The PDK used here is IHP SG13G2 with a modified .lib file: the timing, capacitance and power values were changed, while the .lef, .gds and wire RC files are unchanged. All results below are for the modified .lib, and differ from what the original PDK gives.

File: config.mk
export PLATFORM = ihp-sg13g2
export DESIGN_NAME = ms_timer_param
export DESIGN_NICKNAME = d
export VERILOG_FILES = /design/src/rtl/ms_timer_param.sv
export SDC_FILE = /design/constraint.sdc
export NUM_CORES = 1
export LEC_CHECK = 0
export CAP_MARGIN = 20
export CORE_MARGIN = 30
export CORE_UTILIZATION = 40
export CTS_CLUSTER_SIZE = 5
export DETAILED_ROUTE_END_ITERATION = 10
export DONT_BUFFER_PORTS = 1
export LIB_FILES = /design/modified/sg13g2_stdcell_typ_1p20V_25C.lib
export PLACE_DENSITY = 0.55
export SLEW_MARGIN = 20
export SYNTH_ARGS = -nofsm -noshare
export SYNTH_HDL_FRONTEND = slang
export SYNTH_SLANG_ARGS = --single-unit
File: constraint.sdc
create_clock -name clk -period 2.8 [get_ports clk]
set_input_delay 0.28 -clock clk [delete_from_list [all_inputs] [get_ports clk]]
set_output_delay 0.28 -clock clk [all_outputs]
set_load 0.02 [all_outputs]
File: src/rtl/ms_timer_param.sv
// rtl/ms_timer_param.sv - BCD minutes:seconds countdown timer with prescaler, preset sanitising and hold/wrap at zero
module ms_timer_param #(
  parameter int MIN_DIGITS = 2,
  parameter int TICK_DIV   = 1,
  parameter bit WRAP       = 1'b0
) (
  input  logic                        clk,
  input  logic                        clear,
  input  logic                        load,
  input  logic                        enab,
  input  logic [4*(MIN_DIGITS+2)-1:0] numero,
  output logic [4*(MIN_DIGITS+2)-1:0] numero_saida,
  output logic                        zero_saida,
  output logic                        tc_saida,
  output logic                        done_saida
);

  localparam int D  = MIN_DIGITS + 2;
  localparam int PW = (TICK_DIV > 1) ? $clog2(TICK_DIV) : 1;
  localparam logic [PW-1:0] PRE_TERM = PW'(TICK_DIV - 1);

  logic [D-1:0][3:0] digit;
  logic [D-1:0][3:0] dec;
  logic [D-1:0][3:0] sane;
  logic [D-1:0][3:0] maxv;
  logic [D:0]        borrow;
  logic [PW-1:0]     pre;
  logic              terminal;
  logic              tick;
  logic              dec_zero;

  // Ripple-borrow decrement: a digit only moves when every lower digit is 0.
  always_comb begin
    dec    = '0;
    sane   = '0;
    maxv   = '0;
    borrow = '0;
    borrow[0] = 1'b1;
    for (int i = 0; i < D; i++) begin
      maxv[i] = (i == 1) ? 4'd5 : 4'd9;
      sane[i] = (numero[4*i +: 4] > maxv[i]) ? maxv[i] : numero[4*i +: 4];
      if (borrow[i]) begin
        if (digit[i] == 4'd0) begin
          dec[i]      = maxv[i];
          borrow[i+1] = 1'b1;
        end else begin
          dec[i]      = digit[i] - 4'd1;
          borrow[i+1] = 1'b0;
        end
      end else begin
        dec[i]      = digit[i];
        borrow[i+1] = 1'b0;
      end
    end
  end

  assign dec_zero     = (dec == '0);
  assign zero_saida   = (digit == '0);
  assign terminal     = (pre == PRE_TERM);
  assign tick         = enab & terminal;
  assign tc_saida     = zero_saida & tick;
  assign numero_saida = digit;

  always_ff @(posedge clk or negedge clear) begin
    if (!clear) begin
      digit      <= '0;
      pre        <= '0;
      done_saida <= 1'b0;
    end else if (!load) begin
      digit      <= sane;
      pre        <= '0;
      done_saida <= 1'b0;
    end else begin
      done_saida <= 1'b0;
      if (enab) begin
        if (terminal) begin
          pre <= '0;
          if (!zero_saida) begin
            digit      <= dec;
            done_saida <= dec_zero;
          end else if (WRAP) begin
            digit <= maxv;
          end
        end else begin
          pre <= pre + PW'(1);
        end
      end
    end
  end

endmodule

File: ihp-sg13g2_excerpts/config.mk
# From ihp-sg13g2/config.mk (excerpt)
# A value set with ?= is a default, which the design's own settings replace.
export DONT_USE_CELLS += \
sg13g2_lgcp_1 \
sg13g2_sighold \
sg13g2_slgcp_1 \
sg13g2_dfrbp_2
export CORE_MARGIN ?= 17.5
export PLACE_DENSITY ?= 0.65
export MIN_ROUTING_LAYER    ?= Metal2
export MAX_ROUTING_LAYER    ?= Metal5
File: ihp-sg13g2_excerpts/tech.lef
# From ihp-sg13g2/lef/sg13g2_tech.lef (excerpt)
LAYER Metal1
  TYPE ROUTING ;
  DIRECTION HORIZONTAL ;
  PITCH 0.42 ;
  WIDTH 0.16 ;
END Metal1
LAYER Metal2
  TYPE ROUTING ;
  DIRECTION VERTICAL ;
  PITCH 0.48 ;
  WIDTH 0.20 ;
END Metal2
LAYER Metal3
  TYPE ROUTING ;
  DIRECTION HORIZONTAL ;
  PITCH 0.42 ;
  WIDTH 0.20 ;
END Metal3
LAYER Metal4
  TYPE ROUTING ;
  DIRECTION VERTICAL ;
  PITCH 0.48 ;
  WIDTH 0.20 ;
END Metal4
LAYER Metal5
  TYPE ROUTING ;
  DIRECTION HORIZONTAL ;
  PITCH 0.42 ;
  WIDTH 0.20 ;
END Metal5
# From ihp-sg13g2/lef/sg13g2_stdcell.lef (excerpt)
SITE CoreSite
  CLASS CORE ;
  SIZE 0.48 BY 3.78 ;
END CoreSite
File: ihp-sg13g2_excerpts/setRC.tcl
# From ihp-sg13g2/setRC.tcl (excerpt)
# kohm/um and pF/um, for estimates until the routed wires are extracted.
set_layer_rc -layer Metal2 -resistance 2.53519E-03 -capacitance 1.69121E-04
set_layer_rc -layer Metal3 -resistance 1.54329E-03 -capacitance 1.82832E-04
set_layer_rc -layer Metal4 -resistance 6.31424E-04 -capacitance 1.66454E-04
set_layer_rc -layer Metal5 -resistance 6.84051E-04 -capacitance 8.57431E-05
set_wire_rc -signal -resistance 2.07259E-03 -capacitance 1.73072E-04
set_wire_rc -clock -resistance 2.48603E-03 -capacitance 1.44812E-04
File: ihp-sg13g2_excerpts/modified/cells.lib
/* modified .lib (not the original values) */
/* Excerpt of the modified library that the flow read. Cells: for some kinds of gate, the type with
   the most instances after synthesis (run 1). It also covers part of the worst setup path after
   synthesis (run 1). Some of that path's arcs have their delay table, with only the index points
   near the path's slews and loads. The other tables are samples, cut to their first index points.
   Everything else is left out. */
/* /design/modified/sg13g2_stdcell_typ_1p20V_25C.lib (modified) */
library (sg13g2_stdcell_typ_1p20V_25C) {
  delay_model : table_lookup;
  capacitive_load_unit (1,pf);
  leakage_power_unit : "1pW";
  time_unit : "1ns";
  voltage_unit : "1V";
  nom_voltage : 1.2;
  power_lut_template (POWER_7x7ds1) {
    variable_1 : input_transition_time;
    variable_2 : total_output_net_capacitance;
  }
  lu_table_template (TIMING_DELAY_7x7ds1) {
    variable_1 : input_net_transition;
    variable_2 : total_output_net_capacitance;
  }
  power_lut_template (passive_POWER_7x1ds1) {
    variable_1 : input_transition_time;
  }
  cell (sg13g2_a22oi_1) {
    area : 10.8486;
    cell_leakage_power : 95.8169;
    pin (Y) {
      direction : "output";
      function : "!((A1*A2)+(B1*B2))";
      timing () {
        related_pin : "A1";
        timing_sense : negative_unate;
        timing_type : combinational;
        cell_rise (TIMING_DELAY_7x7ds1) {
          index_1 ("0.0186, 0.0966, 0.174");
          index_2 ("0.001, 0.0234, 0.039");
          values ( \
            "0.0648904, 0.22266, 0.330889", \
            "0.0984336, 0.262627, 0.371304", \
            "0.118381, 0.295895, 0.405544" \
          );
        }
      }
    }
    pin (A1) {
      direction : "input";
      capacitance : 0.00372433;
    }
    pin (A2) {
      direction : "input";
      capacitance : 0.00371483;
    }
    pin (B1) {
      direction : "input";
      capacitance : 0.00364544;
    }
    pin (B2) {
      direction : "input";
      capacitance : 0.00361847;
    }
  }
  cell (sg13g2_and2_1) {
    area : 9.072;
    cell_leakage_power : 52.2918;
    pin (X) {
      direction : "output";
      function : "(A*B)";
    }
    pin (A) {
      direction : "input";
      capacitance : 0.0032799;
    }
    pin (B) {
      direction : "input";
      capacitance : 0.00327159;
    }
  }
  cell (sg13g2_and3_1) {
    area : 12.7008;
    pin (X) {
      direction : "output";
      function : "(A*B*C)";
      timing () {
        related_pin : "B";
        timing_sense : positive_unate;
        timing_type : combinational;
        cell_rise (TIMING_DELAY_7x7ds1) {
          index_1 ("0.0966, 0.174, 0.3294");
          index_2 ("0.001, 0.0234");
          values ( \
            "0.208947, 0.33161", \
            "0.245615, 0.370958", \
            "0.300308, 0.430662" \
          );
        }
      }
    }
    pin (A) {
      direction : "input";
      capacitance : 0.00327108;
    }
    pin (B) {
      direction : "input";
      capacitance : 0.00324359;
    }
    pin (C) {
      direction : "input";
      capacitance : 0.003254;
    }
  }
  cell (sg13g2_buf_2) {
    area : 9.072;
    pin (X) {
      direction : "output";
      function : "A";
      timing () {
        related_pin : "A";
        timing_sense : positive_unate;
        timing_type : combinational;
        cell_rise (TIMING_DELAY_7x7ds1) {
          index_1 ("0.0186, 0.0966");
          index_2 ("0.001, 0.0468");
          values ( \
            "0.0543863, 0.122416", \
            "0.0907031, 0.159781" \
          );
        }
      }
    }
    pin (A) {
      direction : "input";
      capacitance : 0.00259307;
    }
  }
  cell (sg13g2_buf_4) {
    area : 14.5152;
    cell_leakage_power : 219.28;
    pin (X) {
      direction : "output";
      function : "A";
    }
    pin (A) {
      direction : "input";
      capacitance : 0.00366513;
    }
  }
  cell (sg13g2_dfrbpq_1) {
    area : 48.9888;
    cell_leakage_power : 311.415;
    pin (Q) {
      direction : "output";
      function : "IQ";
      timing () {
        related_pin : "CLK";
        timing_sense : non_unate;
        timing_type : rising_edge;
        cell_fall (TIMING_DELAY_7x7ds1) {
          index_1 ("0.0186, 0.0966");
          index_2 ("0.0234, 0.039");
          values ( \
            "0.257215, 0.299789", \
            "0.303629, 0.346372" \
          );
        }
      }
    }
    pin (CLK) {
      direction : "input";
      capacitance : 0.00337901;
      internal_power () {
        rise_power (passive_POWER_7x1ds1) {
          index_1 ("0.0186, 0.0966, 0.174");
          values ( \
            "0.00762229, 0.00735574, 0.00737396" \
          );
        }
      }
    }
    pin (D) {
      direction : "input";
      capacitance : 0.00173194;
    }
    pin (RESET_B) {
      direction : "input";
      capacitance : 0.00620573;
    }
    ff (IQ,IQN) {
      clear : "RESET_B'";
      clocked_on : "CLK";
      next_state : "D";
    }
  }
  cell (sg13g2_inv_1) {
    area : 5.4432;
    cell_leakage_power : 49.7725;
    pin (Y) {
      direction : "output";
      function : "!(A)";
      timing () {
        related_pin : "A";
        timing_sense : negative_unate;
        timing_type : combinational;
        cell_rise (TIMING_DELAY_7x7ds1) {
          index_1 ("0.0186, 0.0966");
          index_2 ("0.001, 0.0234, 0.039");
          values ( \
            "0.0300245, 0.123949, 0.18708", \
            "0.0581568, 0.185973, 0.251619" \
          );
        }
      }
    }
    pin (A) {
      direction : "input";
      capacitance : 0.00301082;
    }
  }
  cell (sg13g2_mux2_1) {
    area : 18.144;
    cell_leakage_power : 150.267;
    pin (X) {
      direction : "output";
      function : "(!S*A0)+(S*A1)";
      timing () {
        related_pin : "A0";
        timing_sense : positive_unate;
        timing_type : combinational;
        cell_rise (TIMING_DELAY_7x7ds1) {
          index_1 ("0.0186, 0.0966, 0.174");
          index_2 ("0.001, 0.0234");
          values ( \
            "0.093315, 0.176728", \
            "0.135262, 0.219067", \
            "0.163806, 0.248666" \
          );
        }
      }
    }
    pin (A0) {
      direction : "input";
      capacitance : 0.00305861;
    }
    pin (A1) {
      direction : "input";
      capacitance : 0.00317307;
    }
    pin (S) {
      direction : "input";
      capacitance : 0.00555534;
    }
  }
  cell (sg13g2_nand3_1) {
    area : 9.072;
    cell_leakage_power : 33.1302;
    pin (Y) {
      direction : "output";
      function : "!(A*B*C)";
      timing () {
        related_pin : "C";
        timing_sense : negative_unate;
        timing_type : combinational;
        cell_fall (TIMING_DELAY_7x7ds1) {
          index_1 ("0.0186, 0.0966, 0.174");
          index_2 ("0.001, 0.0234");
          values ( \
            "0.078297, 0.263743", \
            "0.113563, 0.306555", \
            "0.136848, 0.342751" \
          );
        }
      }
    }
    pin (A) {
      direction : "input";
      capacitance : 0.00316775;
    }
    pin (B) {
      direction : "input";
      capacitance : 0.00331044;
    }
    pin (C) {
      direction : "input";
      capacitance : 0.00327709;
    }
  }
  cell (sg13g2_nor2_1) {
    area : 7.2576;
    cell_leakage_power : 53.071;
    pin (Y) {
      direction : "output";
      function : "!(A+B)";
      internal_power () {
        related_pin : "B";
        rise_power (POWER_7x7ds1) {
          index_1 ("0.0186, 0.0966, 0.174");
          index_2 ("0.001, 0.0234, 0.039");
          values ( \
            "0.00141704, 0.00168208, 0.00168367", \
            "0.00136412, 0.0015214, 0.00154393", \
            "0.00146187, 0.00150737, 0.00151945" \
          );
        }
      }
    }
    pin (A) {
      direction : "input";
      capacitance : 0.00307109;
    }
    pin (B) {
      direction : "input";
      capacitance : 0.00294825;
    }
  }
  cell (sg13g2_nor3_1) {
    area : 9.072;
    pin (Y) {
      direction : "output";
      function : "!(A+B+C)";
      timing () {
        related_pin : "C";
        timing_sense : negative_unate;
        timing_type : combinational;
        cell_rise (TIMING_DELAY_7x7ds1) {
          index_1 ("0.174, 0.3294");
          index_2 ("0.001, 0.0234, 0.039");
          values ( \
            "0.114713, 0.37562, 0.538456", \
            "0.142122, 0.446799, 0.614884" \
          );
        }
      }
    }
    pin (A) {
      direction : "input";
      capacitance : 0.00304109;
    }
    pin (B) {
      direction : "input";
      capacitance : 0.00305248;
    }
    pin (C) {
      direction : "input";
      capacitance : 0.00292775;
    }
  }
  cell (sg13g2_o21ai_1) {
    area : 9.072;
    cell_leakage_power : 78.5168;
    pin (Y) {
      direction : "output";
      function : "!((A1+A2)*B1)";
      timing () {
        related_pin : "A1";
        timing_sense : negative_unate;
        timing_type : combinational;
        cell_rise (TIMING_DELAY_7x7ds1) {
          index_1 ("0.0186, 0.0966");
          index_2 ("0.001, 0.0234, 0.039");
          values ( \
            "0.0735256, 0.24599, 0.364082", \
            "0.104883, 0.281635, 0.400039" \
          );
        }
      }
      internal_power () {
        related_pin : "B1";
        rise_power (POWER_7x7ds1) {
          index_1 ("0.0186, 0.0966");
          index_2 ("0.001, 0.0234");
          values ( \
            "0.00188149, 0.00245205", \
            "0.0017111, 0.00218983" \
          );
        }
      }
    }
    pin (A1) {
      direction : "input";
      capacitance : 0.00360756;
    }
    pin (A2) {
      direction : "input";
      capacitance : 0.00357444;
    }
    pin (B1) {
      direction : "input";
      capacitance : 0.0034343;
    }
  }
  cell (sg13g2_or2_1) {
    area : 9.072;
    cell_leakage_power : 83.8734;
    pin (X) {
      direction : "output";
      function : "(A+B)";
      timing () {
        related_pin : "A";
        timing_sense : positive_unate;
        timing_type : combinational;
        cell_rise (TIMING_DELAY_7x7ds1) {
          index_1 ("0.0186, 0.0966, 0.174");
          index_2 ("0.001, 0.0234");
          values ( \
            "0.0698947, 0.151703", \
            "0.115978, 0.198435", \
            "0.145696, 0.229231" \
          );
        }
      }
    }
    pin (A) {
      direction : "input";
      capacitance : 0.00274031;
    }
    pin (B) {
      direction : "input";
      capacitance : 0.0025498;
    }
  }
  cell (sg13g2_xor2_1) {
    area : 14.5152;
    cell_leakage_power : 83.1677;
    pin (X) {
      direction : "output";
      function : "(A^B)";
      timing () {
        related_pin : "A";
        timing_sense : non_unate;
        timing_type : combinational;
        cell_rise (TIMING_DELAY_7x7ds1) {
          index_1 ("0.0186, 0.0966");
          index_2 ("0.001, 0.0234, 0.039");
          values ( \
            "0.0575517, 0.186854, 0.275412", \
            "0.0855928, 0.219292, 0.308138" \
          );
        }
      }
    }
    pin (A) {
      direction : "input";
      capacitance : 0.00683687;
    }
    pin (B) {
      direction : "input";
      capacitance : 0.00611138;
    }
  }
}
(results with the modified .lib)
Use of the excerpt's cells after synthesis (run 1)
{"cell_type": "nor2_1", "count": 18, "area_um2": 130.6}
{"cell_type": "dfrbpq_1", "count": 17, "area_um2": 832.8}
{"cell_type": "o21ai_1", "count": 14, "area_um2": 127.0}
{"cell_type": "nand3_1", "count": 12, "area_um2": 108.9}
{"cell_type": "inv_1", "count": 9, "area_um2": 49.0}
{"cell_type": "nor3_1", "count": 8, "area_um2": 72.6}
{"cell_type": "mux2_1", "count": 6, "area_um2": 108.9}
{"cell_type": "a22oi_1", "count": 6, "area_um2": 65.1}
{"cell_type": "and2_1", "count": 4, "area_um2": 36.3}
{"cell_type": "xor2_1", "count": 3, "area_um2": 43.5}
{"cell_type": "buf_4", "count": 2, "area_um2": 29.0}
{"cell_type": "and3_1", "count": 1, "area_um2": 12.7}
{"cell_type": "buf_2", "count": 1, "area_um2": 9.1}
{"cell_type": "or2_1", "count": 1, "area_um2": 9.1}
{"cell_type": "other types (14)", "count": 39, "area_um2": 420.9}
{"cell_type": "all cells", "count": 141, "area_um2": 2055.5}

Cell delays on the worst setup path before layout (run 1)
Ideal clock, no wire load.
{"block": "synth_launch", "path_type": "flip-flop to output port", "launch_clock_arrival_ns": 0.0000}
{"cell_type": "dfrbpq_1", "arc": "CLK to Q", "edges": "rise to fall", "in_slew_ns": 0.0000, "load_pF": 0.0386, "cell_delay_ns": 0.2875}
{"cell_type": "nor4_2", "arc": "B to Y", "edges": "fall to rise", "in_slew_ns": 0.1522, "load_pF": 0.0203, "cell_delay_ns": 0.3111}
{"cell_type": "and3_1", "arc": "B to X", "edges": "rise to rise", "in_slew_ns": 0.2796, "load_pF": 0.0026, "cell_delay_ns": 0.2922}
{"cell_type": "buf_2", "arc": "A to X", "edges": "rise to rise", "in_slew_ns": 0.0593, "load_pF": 0.0276, "cell_delay_ns": 0.1132}
{"cell_type": "nand3_1", "arc": "C to Y", "edges": "rise to fall", "in_slew_ns": 0.0657, "load_pF": 0.0117, "cell_delay_ns": 0.1906}
{"cell_type": "nor3_1", "arc": "C to Y", "edges": "fall to rise", "in_slew_ns": 0.2106, "load_pF": 0.0200, "cell_delay_ns": 0.3512}
{"block": "synth_path_end", "arrival_ns": 1.5458, "t_required_ns": 2.5200, "setup_slack_ns": 0.9742}

(results with the modified .lib)
==> results of run 1 <==
[power by group]
part	internal, W	switching [W]
combinational	0.0000190	0.0000281
clock	0.000108	0.0000662
sequential	0.000239	0.0000331
[how the worst max path moves through the flow]
stage	startpoint	end	slack, ns
after CTS	numero_saida[3]	tc_saida	0.40
after global routing	numero_saida[3]	tc_saida	0.24
after detailed placement	numero_saida[3]	tc_saida	0.62
after floorplan	numero_saida[3]	tc_saida	0.97
final	numero_saida[3]	tc_saida	0.41
after global placement	numero_saida[3]	tc_saida	0.66
[cells by family (layout without fill, tap and decap cells)]
logic type / Yosys count / after routing / share of synthesized area [%]
simple gates: 73 / 73 / 33.0
compound gates: 27 / 27 / 12.6
xor+xnor: 3 / 3 / 2.12
flops: 17 / 17 / 40.5
buf+inv: 15 / 19 / 6.44
mux: 6 / 6 / 5.30
[worst register-to-register path, stage by stage, from the launching register on]
cell,delay [ns]
dfrbpq_1,0.34
nor4_2,0.37
nand4_1,0.49
and2_2,0.39
nand4_1,0.11
nand3_1,0.14
[final cells by class]
class	instances	area share, %
inverters	9	2.33
multi-input cells	109	51.9
clock buffers	8	5.52
flip-flops and latches	17	39.6
repair buffers	2	0.690
[registers in the layout (all words and copies together) (netlist names)]
name / flops
done_saida: 1
numero_saida: 16
[placed cells by master, fill, tap and decap left out]
cell | synthesis | layout
a22oi_1 | 6 | 6
nor2b_1 | 1 | 1
buf_4 | 2 | 8
or2_1 | 1 | 1
a21oi_1 | 6 | 6
nor4_2 | 3 | 3
and4_1 | 1 | 1
o21ai_1 | 14 | 14
and2_1 | 4 | 4
nand3b_1 | 1 | 1
nand2_1 | 11 | 11
inv_1 | 9 | 9
and3_1 | 1 | 1
and2_2 | 1 | 1
nor4_1 | 2 | 2
a21o_1 | 1 | 1
mux2_1 | 6 | 6
xor2_1 | 3 | 3
dfrbpq_1 | 17 | 17
nor3_1 | 8 | 8
buf_1 | 1 | 2
nand3_1 | 12 | 12
nor2_1 | 18 | 18
nand4_1 | 7 | 7
nand2b_1 | 2 | 2
[per-stage QoR]
step	utilization, %	cells	power (W)	worst slack, ns	hold WS [ns]
after floorplan	-	141	0.000312	0.974	0.399
after global placement	41.1	137	0.000322	0.664	0.383
after detailed placement	41.1	137	0.000323	0.616	0.385
after CTS	43.5	145	0.000499	0.402	0.181
after global routing	43.5	145	0.000520	0.237	0.186
final	43.5	145	0.000493	0.411	0.178
[metal layers]
layer	vias to the layer above	share of wire, %
Metal3	17	48
Metal2	452	49
Metal1	522	-
Metal4	0	2.5
Metal5	-	0
==> impl_results.md, run 1 <==
- Status: finished clean
- Critical path fanouts, max: 8
- Hold Path Class: in2reg
- Mapped cell area: 2060 um2
- Unrepaired setup endpoints after global routing: no
- Vias in the first global route: 1,000
- Clock buffer depth: 2
- Syn nets: 161
- GR Util Metal4: 0%
- Layout area overhead: 2.29%
- First-pass GRT wire length: 6970 um
- CTS Sinks: 17
- Max-fanout violation count: 0
- Count leader, synth: nor2_1
- Delay-heaviest family, CP: simple AND/OR/NAND/NOR gates
- Tot GR Track Use: 3.70%
- Hold depth: 1
- MaxCap Viol Count: 0
- Ant. Diodes: 0
- Hold_buf cts: 0
- Tap Count: 0
- Type of the worst setup path: reg2out
- Std cell rows: 18
- Clk_skew: 0.00593 ns
- Top FF cell, synth: dfrbpq_1
- DR DRC count: 0
- CTS root buffer: buf_4
- Clock Latency Late Sink: 0.19 ns
- Vias per inst: 6.83
- LEAKAGE: 94.7 nW
- CP Launch Type: flip-flop
- Synth area leader: dfrbpq_1
- Worst setup EP type: output port
- Detail Placement HPWL: 3670 um
- Mapped Cells: 141
- Final setup fails: 0
- Clk pin slew, worst setup/hold paths: 0.04 ns
- Top post-synthesis cells by area: dfrbpq_1 (41%), nor2_1 (6.4%), o21ai_1 (6.2%)
- VDD IR max: 1.41 mV
- Die area: 17,300 um2
- Worst path max stage delay: 0.50 ns
- FF/Latch Area: 833 um2
- Most frequent cells after synthesis: nor2_1 (18), dfrbpq_1 (17), o21ai_1 (14)
- Metal2 WL: 2270 um
- Ports: 39
- RD Place Congestion: 0.524
- Share of layout cells above drive strength 1: 8.28%
- Worst r2r dst: numero_saida[12]
- Post-route antenna net violation count: 0
- CP required: 2.52 ns
- Grt Metal3 use: 6.56%
- Post-CTS setup buffers: 0
- Initial DRT Pass Iterations: 4
- Period utilization: 85.3%
- Top-area cell type share of the netlist area: 40.5%
- Total CTS buffers: 5
- GR Overflow Total: 0
- Fmax: 419 MHz
- CTS tree: built
- Fin. max-slew vios: 0
- Setup TNS: 0 ns
- Syn. warnings: 1
- Post-CTS Resized: 0
- Final wirelength: 4630 um
- WL Metal3: 2240 um
- Chip height: 132 um
- Hold Path End: numero_saida[0]
- Final nets: 164
- Slew @ Worst Pin: 0.419 ns
- Final hold viol count: 0
- Distinct cells, synth: 28
- Register area share after synthesis: 40.5%
- Antenna violations before repair: 0
- Stages on the worst setup path: 4
- # port buffers: 0
- FF+latch count, synth: 17
- Avg Cell Area, Syn: 14.6 um2
- Initial drt markers: 37
- Crit-path cells: nor4_2 > and3_1 > nand3_1 > nor3_1
- Largest net degree at the start of global routing: 19
- Post-route cell area: 2100 um2
- Cell Area, Placed: 1990 um2
- Fin crit period: 2.39 ns
- DR vias: 991
- Effective utilization at floorplan: 42.5%
- Die W: 132 um
- WP buf/inv: 0
- Worst R2R Path Depth: 5
- WL/cell: 32.0 um
- R2r setup slk: 0.79 ns
- Reg2reg start: numero_saida[3]
- Slowest-stage cell, CP: and3_1
- Relative slew slack: 83.3%
- Metal4 wire length: 116 um
- Footprint of the multi-input gates: 1090 um2
- Fill count: 303
- Busiest grt layer: Metal2
- PD cells: 235 nW/um2
- H-tree Lvls: 2
- Core area: 4830 um2
- WP data arrival: 2.11 ns
- Worst hold start: load
- Grt Metal2 use: 8.45%
No activity file was read; power rests on OpenSTA's default activity.
==> inputs of run 2 (changes only) <==
==> constraint.sdc (replaced) <==
create_clock -name clk -period 2.36 [get_ports clk]
set_input_delay 0.236 -clock clk [delete_from_list [all_inputs] [get_ports clk]]
set_output_delay 0.236 -clock clk [all_outputs]
set_load 0.02 [all_outputs]
(results with the modified .lib)
==> run 2 against run 1 <==
Critical path depth grew 1. Final cell count up 1.4%. Worst hold slack got worse by 0.038 ns. Clock skew about the same. Critical endpoint unchanged. Largest power group unchanged.
==> impl_results.md, run 2 (synthesis results as in run 1) <==
- Std cell rows: 18
- Placement Setup Slack: 0.400 ns
- Post-CTS setup buffers: 0
- Type of the worst setup path: reg2out
- Hold_buf cts: 0
- Share of layout cells above drive strength 1: 8.16%
- Relative slew slack: 84.3%
- Max-fanout violation count: 0
- Comb power frac: 9.7%
- Worst hold start: load
- Critical path fanouts, max: 6
- Core area: 4830 um2
- Initial DRT Pass Iterations: 4
- CTS root buffer: buf_4
- Slew @ Worst Pin: 0.394 ns
- Clk pin slew, worst setup/hold paths: 0.04 ns
- Hold depth: 1
- Final hold viol count: 0
- Metal4 wire length: 52 um
- DR DRC count: 0
- Tap Count: 0
- Fin. max-slew vios: 0
- Period utilization: 86.4%
- Pwr Total: 0.000587 W
- Total CTS buffers: 5
- Reg power frac: 55.1%
- Setup TNS: 0 ns
- Psw: 0.000153 W
- DR vias: 1,001
- CTS tree: built
- LEAKAGE: 94.9 nW
- Post-route antenna net violation count: 0
- First-pass GRT wire length: 7170 um
- WL/cell: 32.3 um
- Worst setup EP type: output port
- Most frequent cells in the layout: nor2_1 (18), dfrbpq_1 (17), o21ai_1 (14)
- H-tree Lvls: 2
- CP Launch Type: flip-flop
- WL Metal3: 2220 um
- Antenna violations before repair: 0
- RD Place Congestion: 0.522
- Detail Placement HPWL: 3800 um
- CTS Sinks: 17
- VDD IR max: 1.66 mV
- Tot GR Track Use: 3.81%
- Final setup margin: 0.322 ns
- Final wirelength: 4740 um
- Net Sw Frac: 26.0%
- # port buffers: 0
- Status: finished clean
- Internal power: 0.000434 W
- Commonest non-fill, non-tap cell in the layout: nor2_1
- Ports: 39
- Metal2 WL: 2470 um
- Final setup fails: 0
- Post-CTS Resized: 0
- Reg2reg start: numero_saida[3]
- Final nets: 166
- Die area: 17,300 um2
- Clock Latency Late Sink: 0.19 ns
- Fmax: 491 MHz
- PD cells: 277 nW/um2
- Hold Path Class: in2reg
- Initial drt markers: 87
- Vias per inst: 6.81
- Clk_skew: 0.00554 ns
- Max FFs per register: 16
- Vias in the first global route: 1,024
- Crit path from: numero_saida[3]
- Worst R2R Path Depth: 5
- WP data arrival: 1.80 ns
- Die W: 132 um
- Unrepaired setup endpoints after global routing: no
- Layout area overhead: 3.00%
- CP required: 2.12 ns
- Effective utilization at floorplan: 42.5%
- Clock Power Share: 35.3%
- MaxCap Viol Count: 0
- Ant. Diodes: 0
- Largest net degree at the start of global routing: 19
- Clock buffer depth: 2
- GR Overflow Total: 0
- Fin crit period: 2.04 ns
- Chip height: 132 um
[run 2: critical path, cell delays in order, from the launching register on]
cell and delay, ns:
dfrbpq_1 0.34, nor4_2 0.39, and3_1 0.36, nand3_1 0.25, nor3_1 0.14, buf_1 0.15
[run 2: path summary, 6_finish.rpt]
kind | end | slack, ns
worst max-delay path | tc_saida | 0.32
worst min-delay path | numero_saida[0] | 0.14
worst max register to register | numero_saida[12] | 0.39
worst min register to register | numero_saida[4] | 0.51
max in group asynchronous | numero_saida[7] | 2.16
min in group asynchronous | numero_saida[0] | 0.17
[run 2: stage by stage]
stage,util [%],area [um2],hold WS [ns],std cells
floorplan,-,2060,0.355,141
global placement,41.4,2000,0.340,139
detailed placement,41.4,2000,0.348,139
CTS,43.8,2120,0.147,147
global route,43.8,2120,0.148,147
finish,43.8,2120,0.140,147
[run 2: per-layer routing]
layer / share of wire (%) / GRT usage [%] / vias to the layer above
Metal5: 0 / 0 / -
Metal4: 1.1 / 0 / 0
Metal3: 47 / 6.66 / 8
Metal2: 52 / 8.78 / 462
Metal1: - / - / 531
[run 2: cell type report]
class | instances | area [um2]
repair buffers | 4 | 29.0
clock buffers | 8 | 116
inverters | 9 | 49.0
fillers | 303 | 2720
flip-flops and latches | 17 | 833
multi-input cells | 109 | 1090
[run 2: power groups by stage]
| stage | clock network [W] | logic (W) | registers, W |
|---|---|---|---|
| finish | 0.000207 | 0.0000567 | 0.000323 |
| global route | 0.000222 | 0.0000657 | 0.000328 |
| CTS | 0.000210 | 0.0000567 | 0.000325 |
| detailed placement | 0 | 0.0000560 | 0.000328 |
| global placement | 0 | 0.0000551 | 0.000327 |
| floorplan | 0 | 0.0000530 | 0.000317 |
==> inputs of run 3 (changes only) <==
==> constraint.sdc (replaced) <==
create_clock -name clk -period 2.13 [get_ports clk]
set_input_delay 0.213 -clock clk [delete_from_list [all_inputs] [get_ports clk]]
set_output_delay 0.213 -clock clk [all_outputs]
set_load 0.02 [all_outputs]
(results with the modified .lib)
==> run 3 against run 2 <==
First-iteration DRC count down 60%. Sequential power grew 9.0%. Clock skew down 0.0017 ns. Utilization increased by 0.90 points. Wire length about the same. Flip-flop and latch count unchanged. Critical path depth unchanged. Final cell count increased by 4.1%. Global-route usage hardly changed. Critical path type unchanged. Critical endpoint unchanged. Largest cell class unchanged.
==> impl_results.md, run 3 (synthesis results as in run 1) <==
- Unrepaired setup endpoints after global routing: no
- Final setup margin: 0.132 ns
- FF/Latch Area: 833 um2
- Vias per inst: 6.70
- Slew @ Worst Pin: 0.358 ns
- Worst path max stage delay: 0.39 ns
- Tot GR Track Use: 3.82%
- Slowest-stage cell, CP: nor4_2
- Clk_skew: 0.00382 ns
- Stages on the worst setup path: 5
- Antenna violations before repair: 0
- Cell Area, Placed: 2040 um2
- Status: finished clean
- Layout area overhead: 5.12%
- Detail Placement HPWL: 3800 um
- Relative slew slack: 85.7%
- Chip height: 132 um
- Commonest non-fill, non-tap cell in the layout: nor2_1
- WL Metal3: 2290 um
- Final setup fails: 0
- Hold depth: 1
- # port buffers: 0
- Clk pin slew, worst setup/hold paths: 0.04 ns
- Ant. Diodes: 0
- First-pass GRT wire length: 7230 um
- Setup TNS: 0 ns
- Fin. max-slew vios: 0
- Post-CTS Resized: 0
- VDD IR max: 1.93 mV
- Max-fanout violation count: 0
- Footprint of the multi-input gates: 1090 um2
- Type of the worst setup path: reg2out
- Std cell rows: 18
- Metal2 WL: 2420 um
- Hold_buf cts: 0
- Period utilization: 93.8%
- Clock buffer depth: 2
- Effective utilization at floorplan: 42.5%
- Fin crit period: 2.00 ns
- Fill count: 298
- Clock Latency Late Sink: 0.19 ns
- Crit-path cells: nor4_2 > and3_1 > nand3_1 > nor3_1 > buf_1
- WL/cell: 31.0 um
- PD cells: 302 nW/um2
- Total CTS buffers: 5
- Final wirelength: 4740 um
- Worst R2R Path Depth: 6
- Tap Count: 0
- Share of layout cells above drive strength 1: 7.84%
- Initial DRT Pass Iterations: 4
- CTS tree: built
- WP data arrival: 1.78 ns
- CP required: 1.92 ns
- WP buf/inv: 1
- Max FFs per register: 16
- GR Overflow Total: 0
- Most frequent cells in the layout: nor2_1 (18), dfrbpq_1 (17), o21ai_1 (14)
- Die area: 17,300 um2
- RD Place Congestion: 0.514
- Metal4 wire length: 32 um
- Vias in the first global route: 1,031
- DR vias: 1,025
- CTS root buffer: buf_4
- Hold Path Class: in2reg
- Post-route antenna net violation count: 0
- Worst setup EP type: output port
- Final nets: 172
- Post-route cell area: 2160 um2
- Post-CTS setup buffers: 0
- MaxCap Viol Count: 0
- LEAKAGE: 94.1 nW
- Ports: 39
- Core area: 4830 um2
- H-tree Lvls: 2
- Placement Setup Slack: 0.297 ns
- CTS Sinks: 17
- Delay-heaviest family, CP: simple AND/OR/NAND/NOR gates
- Pwr Total: 0.000653 W
- Die W: 132 um
- Largest net degree at the start of global routing: 19
- CP Launch Type: flip-flop
- Final hold viol count: 0
- Fmax: 501 MHz
- Critical path fanouts, max: 6
- DR DRC count: 0
- Initial drt markers: 35
## run 3: cell count changes in the layout (fill, tap and decap cells not counted)
cell	previous run	this run
buf_1	4	10
## run 3: cell type report
type | count | share of cell area (%)
flip-flops and latches | 17 | 38.5
repair buffers | 10 | 3.36
multi-input cells | 109 | 50.5
inverters | 9 | 2.27
clock buffers | 8 | 5.37
## run 3: stage by stage
step                std cells  utilization [%]  hold WS (ns)
finish                    153             44.7         0.111
global route              153             44.7         0.114
CTS                       153             44.7         0.115
detailed placement        145             42.3         0.319
global placement          145             42.3         0.319
floorplan                 141                -         0.332
## run 3: per-layer routing
layer | part of all wire (%) | up-vias | GRT usage [%]
Metal1 | - | 540 | -
Metal2 | 51 | 473 | 9.02
Metal3 | 48 | 12 | 6.52
Metal4 | 0.68 | 0 | 0
Metal5 | 0 | - | 0
## run 3: final timing paths
path	from	to	slack (ns)
max reg2reg	numero_saida[2]	numero_saida[11]	0.28
min	load	numero_saida[0]	0.11
max	numero_saida[2]	tc_saida	0.13
min in group asynchronous	clear	numero_saida[1]	0.14
max in group asynchronous	clear	numero_saida[12]	1.96
min reg2reg	numero_saida[4]	numero_saida[4]	0.51
## run 3: where the power goes
group	internal [W]	switching, W	total, W
combinational	0.0000271	0.0000435	0.0000707
clock	0.000142	0.0000883	0.000231
sequential	0.000314	0.0000385	0.000352
